File: src/rtl/exe_pkg.sv
// exe_pkg: shared opcode encoding and widths for the execution unit and its result FIFO
package exe_pkg;
  localparam int OPER_W = 4;
  typedef enum logic [OPER_W-1:0] {
    ADD = 4'd0, OR, NOR, ASR, LSR, U2U1, SMU2, CRC3, CRC4, CNT0, THERM, ONEHOT = 4'd11
  } exe_op_e;
endpackage

File: src/rtl/sync_fifo.sv
// sync_fifo: generic storage with count-derived full/empty and wrapping pointers
module sync_fifo #(
  parameter int W = 8,
  parameter int DEPTH = 4,
  localparam int AW = $clog2(DEPTH),
  localparam int CW = $clog2(DEPTH + 1)
) (
  input  logic          clk,
  input  logic          rst,
  input  logic          push_req,
  input  logic          pop_req,
  input  logic [W-1:0]  din,
  output logic [W-1:0]  dout,
  output logic [CW-1:0] count,
  output logic          full,
  output logic          empty
);
  logic [W-1:0] mem [DEPTH];
  logic [AW-1:0] wp, rp;
  logic push, pop;
  assign full = count == CW'(DEPTH);
  assign empty = count == '0;
  assign push = push_req & ~full;
  assign pop = pop_req & ~empty;
  assign dout = mem[rp];
  // storage is cleared too so data outputs read zero out of reset
  always_ff @(posedge clk or posedge rst)
    if (rst) begin
      wp <= '0;
      rp <= '0;
      count <= '0;
      for (int i = 0; i < DEPTH; i++) mem[i] <= '0;
    end else begin
      if (push) begin
        mem[wp] <= din;
        wp <= wp + 1'b1;
      end
      if (pop) rp <= rp + 1'b1;
      count <= count + CW'(push) - CW'(pop);
    end
endmodule

File: src/rtl/exe_result_fifo.sv
// exe_result_fifo: buffers ALU result tuples for a stalling consumer, counts vf events, flags drops
module exe_result_fifo
  import exe_pkg::*;
#(
  parameter int M = 9,
  parameter int N = OPER_W,
  parameter int DEPTH = 4,
  parameter int CNTW = 8,
  localparam int CW = $clog2(DEPTH + 1)
) (
  input  logic            i_clk,
  input  logic            i_rst,
  input  logic            i_clr,
  input  logic            i_valid,
  output logic            o_ready,
  input  logic [N-1:0]    i_oper,
  input  logic [M-1:0]    i_result,
  input  logic            i_vf,
  input  logic            i_pf,
  input  logic            i_nf,
  input  logic            i_of,
  output logic            o_valid,
  input  logic            i_ready,
  output logic [N-1:0]    o_oper,
  output logic [M-1:0]    o_result,
  output logic            o_vf,
  output logic            o_pf,
  output logic            o_nf,
  output logic            o_of,
  output logic [CW-1:0]   o_count,
  output logic [CNTW-1:0] o_vf_cnt,
  output logic            o_drop
);
  typedef struct packed {
    logic [N-1:0] oper;
    logic [M-1:0] result;
    logic vf, pf, nf, of;
  } exe_res_t;
  exe_res_t din, dout;
  logic full, empty, push;
  assign din = '{oper: i_oper, result: i_result, vf: i_vf, pf: i_pf, nf: i_nf, of: i_of};
  assign o_ready = ~full;
  assign o_valid = ~empty;
  assign push = i_valid & ~full;
  assign {o_oper, o_result, o_vf, o_pf, o_nf, o_of} = dout;
  sync_fifo #(.W($bits(exe_res_t)), .DEPTH(DEPTH)) u_fifo (
    .clk(i_clk), .rst(i_rst), .push_req(i_valid), .pop_req(i_ready),
    .din(din), .dout(dout), .count(o_count), .full(full), .empty(empty)
  );
  // clear wins over both the vf increment and a same-cycle drop
  always_ff @(posedge i_clk or posedge i_rst)
    if (i_rst) begin
      o_vf_cnt <= '0;
      o_drop <= 1'b0;
    end else if (i_clr) begin
      o_vf_cnt <= '0;
      o_drop <= 1'b0;
    end else begin
      if (push && i_vf && !(&o_vf_cnt)) o_vf_cnt <= o_vf_cnt + 1'b1;
      if (i_valid && full) o_drop <= 1'b1;
    end
endmodule

File: config.mk
export PLATFORM = asap7
export DESIGN_NAME = exe_result_fifo
export DESIGN_NICKNAME = d
export VERILOG_FILES = /design/src/rtl/exe_pkg.sv /design/src/rtl/sync_fifo.sv /design/src/rtl/exe_result_fifo.sv
export SDC_FILE = /design/constraint.sdc
export NUM_CORES = 1
export LEC_CHECK = 0
export BUFFER_PORTS_ARGS = -buffer_cell BUFx2_ASAP7_75t_R
export CAP_MARGIN = 40
export CELL_PAD_IN_SITES_DETAIL_PLACEMENT = 1
export CELL_PAD_IN_SITES_GLOBAL_PLACEMENT = 2
export CORE_ASPECT_RATIO = 0.6
export CORE_MARGIN = 2
export CORE_UTILIZATION = 43
export CORNER = BC
export DETAILED_ROUTE_END_ITERATION = 12
export HOLD_SLACK_MARGIN = 2.0
export PLACE_DENSITY = 0.85
export SYNTH_ARGS = -nofsm -noshare
export SYNTH_HDL_FRONTEND = slang
export SYNTH_HIERARCHICAL = 1
export SYNTH_MINIMUM_KEEP_SIZE = 0
export SYNTH_SLANG_ARGS = --single-unit
File: constraint.sdc
# times in ps, capacitances in fF
create_clock -name i_clk -period 650 [get_ports i_clk]
set_clock_uncertainty 15 [all_clocks]
set_input_delay 65 -clock i_clk [delete_from_list [all_inputs] [get_ports i_clk]]
set_output_delay 65 -clock i_clk [all_outputs]
set_load 2 [all_outputs]
# Word-level counts from Yosys, hierarchy flattened
# Cells that the tools add are included.
# Widths: inputs -> output; s select.
[totals]
ff_bits = 84
latch_bits = 0
ramBits = 0
rom_bits = 0
inputBits = 22
output_inout_bits = 31
word_cells = 43
mem_count = 0
[op_classes]
addsub = 5
multipliers = 0
n_div = 0
order_cmp = 3
eq_ne = 1
shift = 0
n_mux = 10
n_bitwise = 6
n_reduce_logical = 9
[ops]
columns = ["cell", "n"]
rows = [
  ["$bwmux 68", 1],
  ["$mux 17", 3],
  ["$bmux 17 s2", 1],
  ["$demux 17 s2", 1],
  ["$mux 8", 2],
  ["$add 8x1->8 const B", 1],
  ["$reduce_and 8->1", 1],
  ["$ge 3x3->1 const B", 2],
  ["$not 2->3", 2],
  ["$add 2x1->2 const B", 2],
  ["$logic_and 1x1->1", 4],
  ["$reduce_bool 2->1", 2],
  ["$add 3x1->3", 1],
  ["$eq 3x3->1 const B", 1],
  ["$logic_not 3->1", 1],
  ["$lt 3x1->1 const B", 1],
  ["$sub 3x1->3", 1],
  ["$and 1x1->1", 2],
  ["$mux 1", 2],
  ["$not 1->1", 2],
  ["$logic_not 1->1", 1],
]

# Longest topological paths before layout
# Gate-level depths: netlist of run 1.
[depth]
word_depth = 7
mapped_depth = 6
depth_no_buf = 6

# Modules after synthesis
# Netlist of run 1, hierarchy kept.
[by_module_without_submodules]
columns = ["mod", "instances", "cells_per_inst", "area_each_um2", "seq_area_each_um2"]
rows = [
  ["sync_fifo", 1, 393, 57.372, 28.431],
  ["exe_result_fifo", 1, 60, 7.727, 3.412],
]

# Worst setup path before layout of run 1
# OpenSTA, ideal clock, no wires.
[synth_timing]
kind = "register -> register"
from = "register u_fifo.count[1]"
to = "register u_fifo.count[2]"
setup_ps = 14.7
t_arrival_ps = 190.5
t_required_ps = 620.3
setup_slack_ps = 429.8
stages_incl_launch_ff = 7
path_buffers = 1
synth_period_minus_slack_ps = 220.2
cell_sequence = "DFFASRHQNx1 AND3x1 BUFx2 OR3x1 FAx1 XNOR2x2 XNOR2x2"
[synth_via]
elab_cells_between_ends = 8
classes_between = "2 x add/sub; 1 x eq/ne; 4 x bitwise; 1 x reduce/logical"
[synth_lines]
columns = ["item", "line", "source"]
rows = [
  ["from (decl)", "sync_fifo.sv:14", "output logic [CW-1:0] count,"],
  ["from (signal assigned)", "sync_fifo.sv:39", "count <= count + CW'(push) - CW'(pop);"],
  ["$logic_not 3->1", "sync_fifo.sv:22", "assign empty = count == '0;"],
  ["via empty", "exe_result_fifo.sv:40", "logic full, empty, push;"],
  ["$not 1->1", "sync_fifo.sv:24", "assign pop = pop_req & ~empty;"],
  ["$and 1x1->1", "sync_fifo.sv:24", ""],
  ["$sub 3x1->3", "sync_fifo.sv:39", ""],
]
# The timed path passes the listed nets, and every way through them passes these cells.
# A chain may end at the register's enable or synchronous reset.

# Final worst setup path of run 1
[layout_timing]
from = "register u_fifo.rp[0]"
to = "output port o_result[1]"
[layout_via]
elab_chain_cells = 4
[layout_lines]
columns = ["item", "line", "source"]
rows = [
  ["from (decl)", "sync_fifo.sv:19", "logic [AW-1:0] wp, rp;"],
  ["from (signal assigned)", "sync_fifo.sv:38", "if (pop) rp <= rp + 1'b1;"],
  ["$not 2->3 (not written as such)", "sync_fifo.sv:25", "assign dout = mem[rp];"],
  ["$bmux 17 s2", "sync_fifo.sv:25", ""],
  ["$mux 17 (not written as such) (2 in series)", "sync_fifo.sv:25", ""],
  ["to (decl)", "exe_result_fifo.sv:25", "output logic [M-1:0] o_result,"],
]
# Every way passes these cells. The select of a mux whose other input is x is not followed.

==> metrics.md, run 1 <==
| Metric | Value |
|---|---|
| Die height | `13.5 um` |
| Vias/cell | `6.85` |
| Internal power | `679 uW` |
| CTS tree | `done` |
| Simple-Gate Fraction of Synth Area | `0.166` |
| Worst Tran Pin Value | `139 ps` |
| Comb power frac | `0.515` |
| Maxcap violations | `0` |
| Crit end category | `output port` |
| P per Cell Area | `14500 nW/um^2` |
| Dominant cells by area after synthesis | `DFFASRHQNx1 (49%), OA21x2 (13%), NAND2x1 (12%)` |
| Switch share | `0.369` |
| Busiest grt layer | `M2` |
| Post-CTS Setup Inserts | `0` |
| Number of global-route vias before repair | `4234` |
| Placer's final routability congestion estimate | `0.530` |
| Top Ports | `53` |
| Routed M4 length | `125 um` |
| Worst-path cell chain | `BUFx3 -> NAND2x1 -> OA211x2 -> AO21x1 -> BUFx2` |
| CTS resizes | `0` |
| Ys flop type | `DFFASRHQNx1` |
| # rows | `34` |
| Grt M3 use | `0.117` |
| CTS hold repair buffers | `0` |
| Initial DRC Count | `85` |
| Initial core utilization | `0.448` |
| Period utilisation layout | `0.537` |
| M2 usage in global routing | `0.164` |
| Final setup violation count | `0` |
| Post-synth top area share | `0.489` |
| Post-synthesis cell count | `453` |
| Final WS setup | `301 ps` |
| Critical path class | `reg -> out` |
| Place WS | `359 ps` |
| Final core occ | `0.512` |
| Post-route setup TNS | `0 ps` |
| Peak Freq | `2860 MHz` |
| M4 GRT Util | `0.0212` |
| Yosys top cell by area | `DFFASRHQNx1` |
| Hold Vio Cnt, Final | `0` |
| Worst Setup Start Kind | `flip-flop` |
| Post-synthesis compound-gate area fraction | `0.245` |
| Maximum vdd drop | `0.00358 V` |
| Die area | `269 um^2` |
| ANT cells | `0` |
| Largest net degree at the start of global routing | `50` |
| Fin nets | `600` |
| DR WL M3 | `621 um` |
| Total congestion overflow | `0` |
| Post-synthesis cell type count | `29` |
| Inst Count DP | `634` |
| R2R Setup Slk | `359 ps` |
| Seq cells post-synth | `84` |
| Slowest CP cell | `DFFASRHQNx1` |
| CP bufs+invs | `2` |
| Min cycle time layout | `349 ps` |
| Share of post-route cells with drive strength above 1 | `0.344` |
| Async S/R FF share, synth | `1.00` |
| CTS H-Tree Depth | `3` |
| Worst-path maximum fanout | `36` |
| Post-synthesis adder-cell area fraction | `0.00314` |
| Wl on M2 | `617 um` |
| Post-route ant nets | `0` |
| Drt pass-1 iters | `4` |
| Fraction of synthesized cell area in xor and xnor cells | `0.0172` |
| Clock latency at the later pin of the worst-skew pair | `47 ps` |
| Clock power frac | `0.107` |
| CTS Buf Count | `9` |
| Unrepaired setup endpoints after global routing | `no` |
| Crit path DAT | `269 ps` |
| Slowest Stage Delay on Critical Path | `82 ps` |
| Pleak | `0.0361 uW` |
| Synthesis-to-finish area growth | `14.3%` |
| Slew headroom | `0.567` |
| Synthesized area | `65.1 um^2` |
| Sequential fraction of the synthesis area | `0.489` |
| Syn Area/Cell | `0.144 um^2` |
| Total GRT Usage | `0.0647` |
| Flop pwr share | `0.378` |
| Port bufs | `52` |
| Via count | `4448` |
| HP Class | `in -> reg` |
| Max-slew violations | `0` |
| CTS Buffer Depth | `2` |
| Die Wd | `19.9 um` |
| Main combinational cell family by area after synthesis | `compound AO/OA/AOI/OAI gates` |
| Top cell family by delay on the critical path | `flip-flops` |
| CP required | `570 ps` |
| CTS clk-pin slew, worst paths | `19 ps` |
| Switching power | `397 uW` |
| Clock sink count | `84` |
| DP HPWL | `981 um` |
| Synth warn | `33` |
| WL/cell | `2.16 um` |
| First-pass GRT wire length | `2240 um` |
| Root buffer cell | `BUFx4` |
| Non-Filler Instances | `649` |
| Total Wirelength | `1400 um` |
| Status | `complete, no violations` |
| Core Footprint | `145 um^2` |
| DRC viols | `0` |
==> metal layers <==
| layer | part of all wire | vias to the layer above |
|---|---|---|
| M1 | - | 1645 |
| M2 | 0.44 | 2546 |
| M3 | 0.44 | 216 |
| M4 | 0.089 | 41 |
| M5 | 0.026 | 0 |
| M6 | 0 | 0 |
| M7 | 0 | - |
==> worst reg2reg max path: stages, from the launching register on <==
cell,delay (ps)
DFFASRHQNx1,99
AND3x1,41
OAI21x1,48
BUFx12,45
NAND2x1,15
OA21x2,17
==> worst paths after layout <==
path / startpoint / end / depth (start not counted)
hold / removal: i_clr / o_vf_cnt[0] / 2
setup reg to reg: u_fifo/wp[1] / u_fifo/mem[59] / 5
setup / recovery: u_fifo/rp[0] / o_result[1] / 5
min in group asynchronous: i_rst / u_fifo/mem[4] / 2
hold reg to reg: o_vf_cnt[7] / o_vf_cnt[7] / 1
max in group asynchronous: i_rst / u_fifo/mem[11] / 4
==> metrics by stage <==
stage               cell area, um^2  hold slack (ps)  power [uW]
floorplan                      68.7             28.1         880
global route                   74.4             7.12        1120
CTS                            74.4             8.00        1080
finish                         74.4             9.09        1080
global placement               72.1             30.5         954
detailed placement             72.9             32.1         970
==> cells in the final DEF (no fill, tap or decap), drive strengths merged <==
master,netlist,layout
OA211,21,21
OR2,3,3
FA,1,1
INV,59,63
NOR2,3,3
AOI21,1,1
OR4,5,5
XNOR2,6,6
AOI211,1,1
TIEHI,2,84
XOR2,1,1
OAI21,6,6
OR3,7,7
AND3,6,6
AND4,1,1
OA21,86,86
NAND2,89,89
AO21,37,37
DFFASRHQN,84,84
OR5,2,2
BUF,26,68
AND2,4,4
AO211,2,2
==> synth_stat cells, types with 2 or more instances <==
cell         count
NAND2x1         87
OA21x2          86
DFFASRHQNx1     84
INVx1           58
AO21x1          37
OA211x2         21
BUFx2           13
OR3x1            7
AND3x1           6
BUFx6f           6
OAI21x1          6
XNOR2x2          6
AND2x2           4
BUFx4f           4
OR4x1            4
BUFx3            3
NOR2x1           3
OR2x2            3
AO211x2          2
NAND2x2          2
OR5x1            2
TIEHIx1          2
==> cells by family after synthesis <==
kind of cell / Yosys count
DFF: 84
adders and majority gates: 1
AOI/OAI and AO/OA: 154
other: 2
buffers and inverters: 85
and+or+nand+nor: 120
xor gates and xnor gates: 7
==> power by group through the flow <==
stage / combinational [uW] / sequential, uW / clock (uW)
4_1_cts: 560 / 407 / 117
5_1_grt: 584 / 413 / 123
3_3_place_gp: 534 / 420 / 0
2_1_floorplan: 492 / 388 / 0
3_5_place_dp: 557 / 413 / 0
6_report: 554 / 406 / 115
==> registers in the layout, summed over array words and instances, names as in the netlist <==
signal,count
o_drop,1
u_fifo/wp,2
u_fifo/rp,2
u_fifo/count,3
o_vf_cnt,8
u_fifo/mem,68
==> layout make-up <==
cell class	instances	area, um^2
well taps	68	1.98
multi-input cells	282	28.0
inverters	59	2.61
clock buffers	11	1.22
tie cells	84	3.67
fillers	1001	70.8
clock inverters	4	0.292
flip-flops and latches	84	31.8
repair buffers	57	4.78
Note: power is estimated with default switching activity, not from simulation.
==> run 2: changes to the inputs <==
ABC_AREA = 1   (was unset)
CORE_UTILIZATION = 37   (was 43)
PLACE_DENSITY = 0.77   (was 0.85)
clock period = 310 ps   (was 650 ps; I/O delays follow)
==> metrics.md, run 2 <==
| Metric | Value |
|---|---|
| Status | `complete, no violations (unchanged)` |
| Synthesis-to-finish area growth | `16.0% (was 14.3%)` |
| Post-route ant nets | `0 (unchanged)` |
| Sequential fraction of the synthesis area | `0.407 (was 0.489)` |
| Root buffer cell | `BUFx4 (unchanged)` |
| Initial DRC Count | `115 (was 85)` |
| Clock sink count | `84 (unchanged)` |
| Slew headroom | `0.505 (was 0.567)` |
| Dominant cells by area after synthesis | `DFFASRHQNx1 (41%), OAI21x1 (17%), NAND3x1 (7.8%) (was DFFASRHQNx1 (49%), OA21x2 (13%), NAND2x1 (12%))` |
| HP Class | `in -> reg (unchanged)` |
| Final Cell Area | `90.9 um^2 (was 74.4 um^2)` |
| Biggest regs | `u_fifo/mem (68), o_vf_cnt (8), u_fifo/count (3) (unchanged)` |
| Post-route setup TNS | `0 ps (unchanged)` |
| Die Wd | `22.8 um (was 19.9 um)` |
| DRC viols | `0 (unchanged)` |
| Unrepaired setup endpoints after global routing | `no (unchanged)` |
| Top Ports | `53 (unchanged)` |
| Min cycle time layout | `278 ps` |
| Drt pass-1 iters | `2 (was 4)` |
| CTS resizes | `0 (unchanged)` |
| Post-synthesis cell count | `558 (was 453)` |
| CTS clk-pin slew, worst paths | `19 ps (about the same)` |
| Number of global-route vias before repair | `5247 (was 4234)` |
| Placement Cell Area | `86.2 um^2 (was 72.9 um^2)` |
| Most frequent cell after synthesis | `OAI21x1 (was NAND2x1)` |
| Fraction of synthesized cell area in xor and xnor cells | `0.0205 (was 0.0172)` |
| Yosys top cell by area | `DFFASRHQNx1 (unchanged)` |
| Post-synthesis cell type count | `27 (was 29)` |
| Die height | `15.3 um (was 13.5 um)` |
| Worst-path maximum fanout | `28 (was 36)` |
| Via count | `5380 (was 4448)` |
| Final setup violation count | `0 (unchanged)` |
| CTS tree | `done (unchanged)` |
| Fillers | `1343 (was 1001)` |
| Maximum vdd drop | `0.00730 V (was 0.00358 V)` |
| Synth warn | `33 (unchanged)` |
| CTS H-Tree Depth | `3 (unchanged)` |
| Post-synthesis adder-cell area fraction | `0.00261 (was 0.00314)` |
| ANT cells | `0 (unchanged)` |
| CTS Buffer Depth | `2 (unchanged)` |
| Async S/R FF share, synth | `1.00 (unchanged)` |
| Ys flop type | `DFFASRHQNx1 (unchanged)` |
| Commonest non-fill, non-tap cells in the layout | `OAI21x1 (112), INVx1 (108), BUFx2 (96) (was NAND2x1 (87), OA21x2 (86), DFFASRHQNx1 (84), TIEHIx1 (84), INVx1 (57))` |
| Most frequent cells after synthesis | `OAI21x1 (112), INVx1 (109), DFFASRHQNx1 (84) (was NAND2x1 (87), OA21x2 (86), DFFASRHQNx1 (84))` |
| Fin nets | `748 (was 600)` |
| CP required | `264 ps (was 570 ps)` |
| Initial core utilization | `0.379 (was 0.448)` |
| Pleak | `0.0412 uW (was 0.0361 uW)` |
| Peak Freq | `3600 MHz` |
| First-pass GRT wire length | `2880 um (was 2240 um)` |
| Total Wirelength | `1810 um (was 1400 um)` |
| Maxcap violations | `0 (unchanged)` |
| DP HPWL | `1220 um (was 981 um)` |
| Syn Area/Cell | `0.140 um^2 (was 0.144 um^2)` |
| Post-synthesis compound-gate area fraction | `0.255 (was 0.245)` |
| Worst Setup Start Kind | `flip-flop (unchanged)` |
| Period utilisation layout | `0.896` |
| Commonest non-fill, non-tap cell in the layout | `OAI21x1 (was NAND2x1)` |
| Port bufs | `52 (unchanged)` |
| Max reg flops | `68 (unchanged)` |
| Seq cells post-synth | `84 (unchanged)` |
| Hold Vio Cnt, Final | `0 (unchanged)` |
| Die area | `348 um^2 (was 269 um^2)` |
| Crit end category | `output port (unchanged)` |
| Crit path DAT | `232 ps (was 269 ps)` |
| Synthesized area | `78.3 um^2 (was 65.1 um^2)` |
| Critical path class | `reg -> out (unchanged)` |
| # rows | `41 (was 34)` |
| Vias/cell | `6.64 (was 6.85)` |
| Post-synth top area share | `0.407 (was 0.489)` |
| Max-slew violations | `0 (unchanged)` |
| Top reg by flops | `u_fifo/mem (unchanged)` |
| Largest net degree at the start of global routing | `76 (was 50)` |
| CTS Buf Count | `9 (unchanged)` |
| Share of post-route cells with drive strength above 1 | `0.250 (was 0.344)` |
| Clock latency at the later pin of the worst-skew pair | `48 ps (was 47 ps)` |
| Worst Tran Pin Value | `158 ps (was 139 ps)` |
| Total congestion overflow | `0 (unchanged)` |
| Placer's final routability congestion estimate | `0.537 (was 0.530)` |
| P per Cell Area | `27600 nW/um^2 (was 14500 nW/um^2)` |
| WL/cell | `2.24 um (was 2.16 um)` |
| Main combinational cell family by area after synthesis | `compound AO/OA/AOI/OAI gates (unchanged)` |
| Total GRT Usage | `0.0653 (was 0.0647)` |
| Core Footprint | `207 um^2 (was 145 um^2)` |
| Simple-Gate Fraction of Synth Area | `0.207 (was 0.166)` |
[run 2: path summary, 6_finish.rpt]
path                            cells after the start             from        endpoint  slack, ps
worst max-delay path                                6     u_fifo/rp[1]     o_result[6]         32
worst min-delay path                                4      i_result[7]  u_fifo/mem[62]          5
worst max register to register                     10  u_fifo/count[1]     o_vf_cnt[4]         53
worst min register to register                      3    u_fifo/mem[4]   u_fifo/mem[4]         30
max in group asynchronous                           5            i_rst  u_fifo/mem[10]        217
min in group asynchronous                           5            i_rst    u_fifo/rp[0]         11
[run 2: stage by stage]
step | worst slack, ps | util | total power (uW) | hold slack, ps | instances
finish | 32.4 | 0.439 | 2500 | 4.71 | 810
global route | 21.4 | 0.439 | 2620 | 2.30 | 810
CTS | 30.2 | 0.439 | 2530 | 2.31 | 809
detailed placement | 63.7 | 0.417 | 2260 | 28.4 | 754
global placement | 68.7 | 0.417 | 2240 | 28.4 | 754
floorplan | 76.4 | - | 2030 | 10.0 | 640
[run 2: timing repair]
item / 4_1_cts / 5_1_grt
endpoints found under the hold margin: 121 / 15
hold buffers: 41 / 1
setup buffers: 0 / 0
[run 2: logic make-up (layout without fill, tap and decap cells)]
group / count (synthesis) / in the layout
XOR/XNOR: 10 / 10
buffers and inverters: 147 / 235
AND/OR/NAND/NOR: 125 / 125
flip-flops: 84 / 84
adder cells (fa/ha/maj): 1 / 1
other: 2 / 84
AO/OA/AOI/OAI: 189 / 189
[run 2: final cells by class]
cell class | instances | area [um^2] | area share
inverter | 114 | 5.10 | 0.0562
tie | 84 | 3.67 | 0.0404
tap | 82 | 2.39 | 0.0263
timing repair buffer | 107 | 8.22 | 0.0905
multi-input combinational | 325 | 38.0 | 0.418
clock buffer | 13 | 1.53 | 0.0168
clock inverter | 1 | 0.0729 | 0.000802
sequential | 84 | 31.8 | 0.350
[run 2: report_power, final]
part | total, uW | internal, uW | switching [uW] | leakage (uW)
logic | 1490 | 561 | 930 | 0.0305
clock network | 257 | 123 | 135 | 0.00128
registers | 756 | 631 | 125 | 0.00943
[run 2: metal layers]
metal / track usage / up-vias / wire, um
M3: 0.129 / 195 / 878
M1: - / 2005 / -
M5: 0.0132 / 0 / 49
M7: 0 / - / 0
M6: 0 / 0 / 0
M2: 0.155 / 3126 / 773
M4: 0.0213 / 54 / 112
[run 2: critical path, stage by stage (launching register included)]
cell         delay, ps
DFFASRHQNx1         45
INVx1               20
BUFx3               36
AO21x1              26
AO21x1              18
NAND2x1             10
BUFx2               17
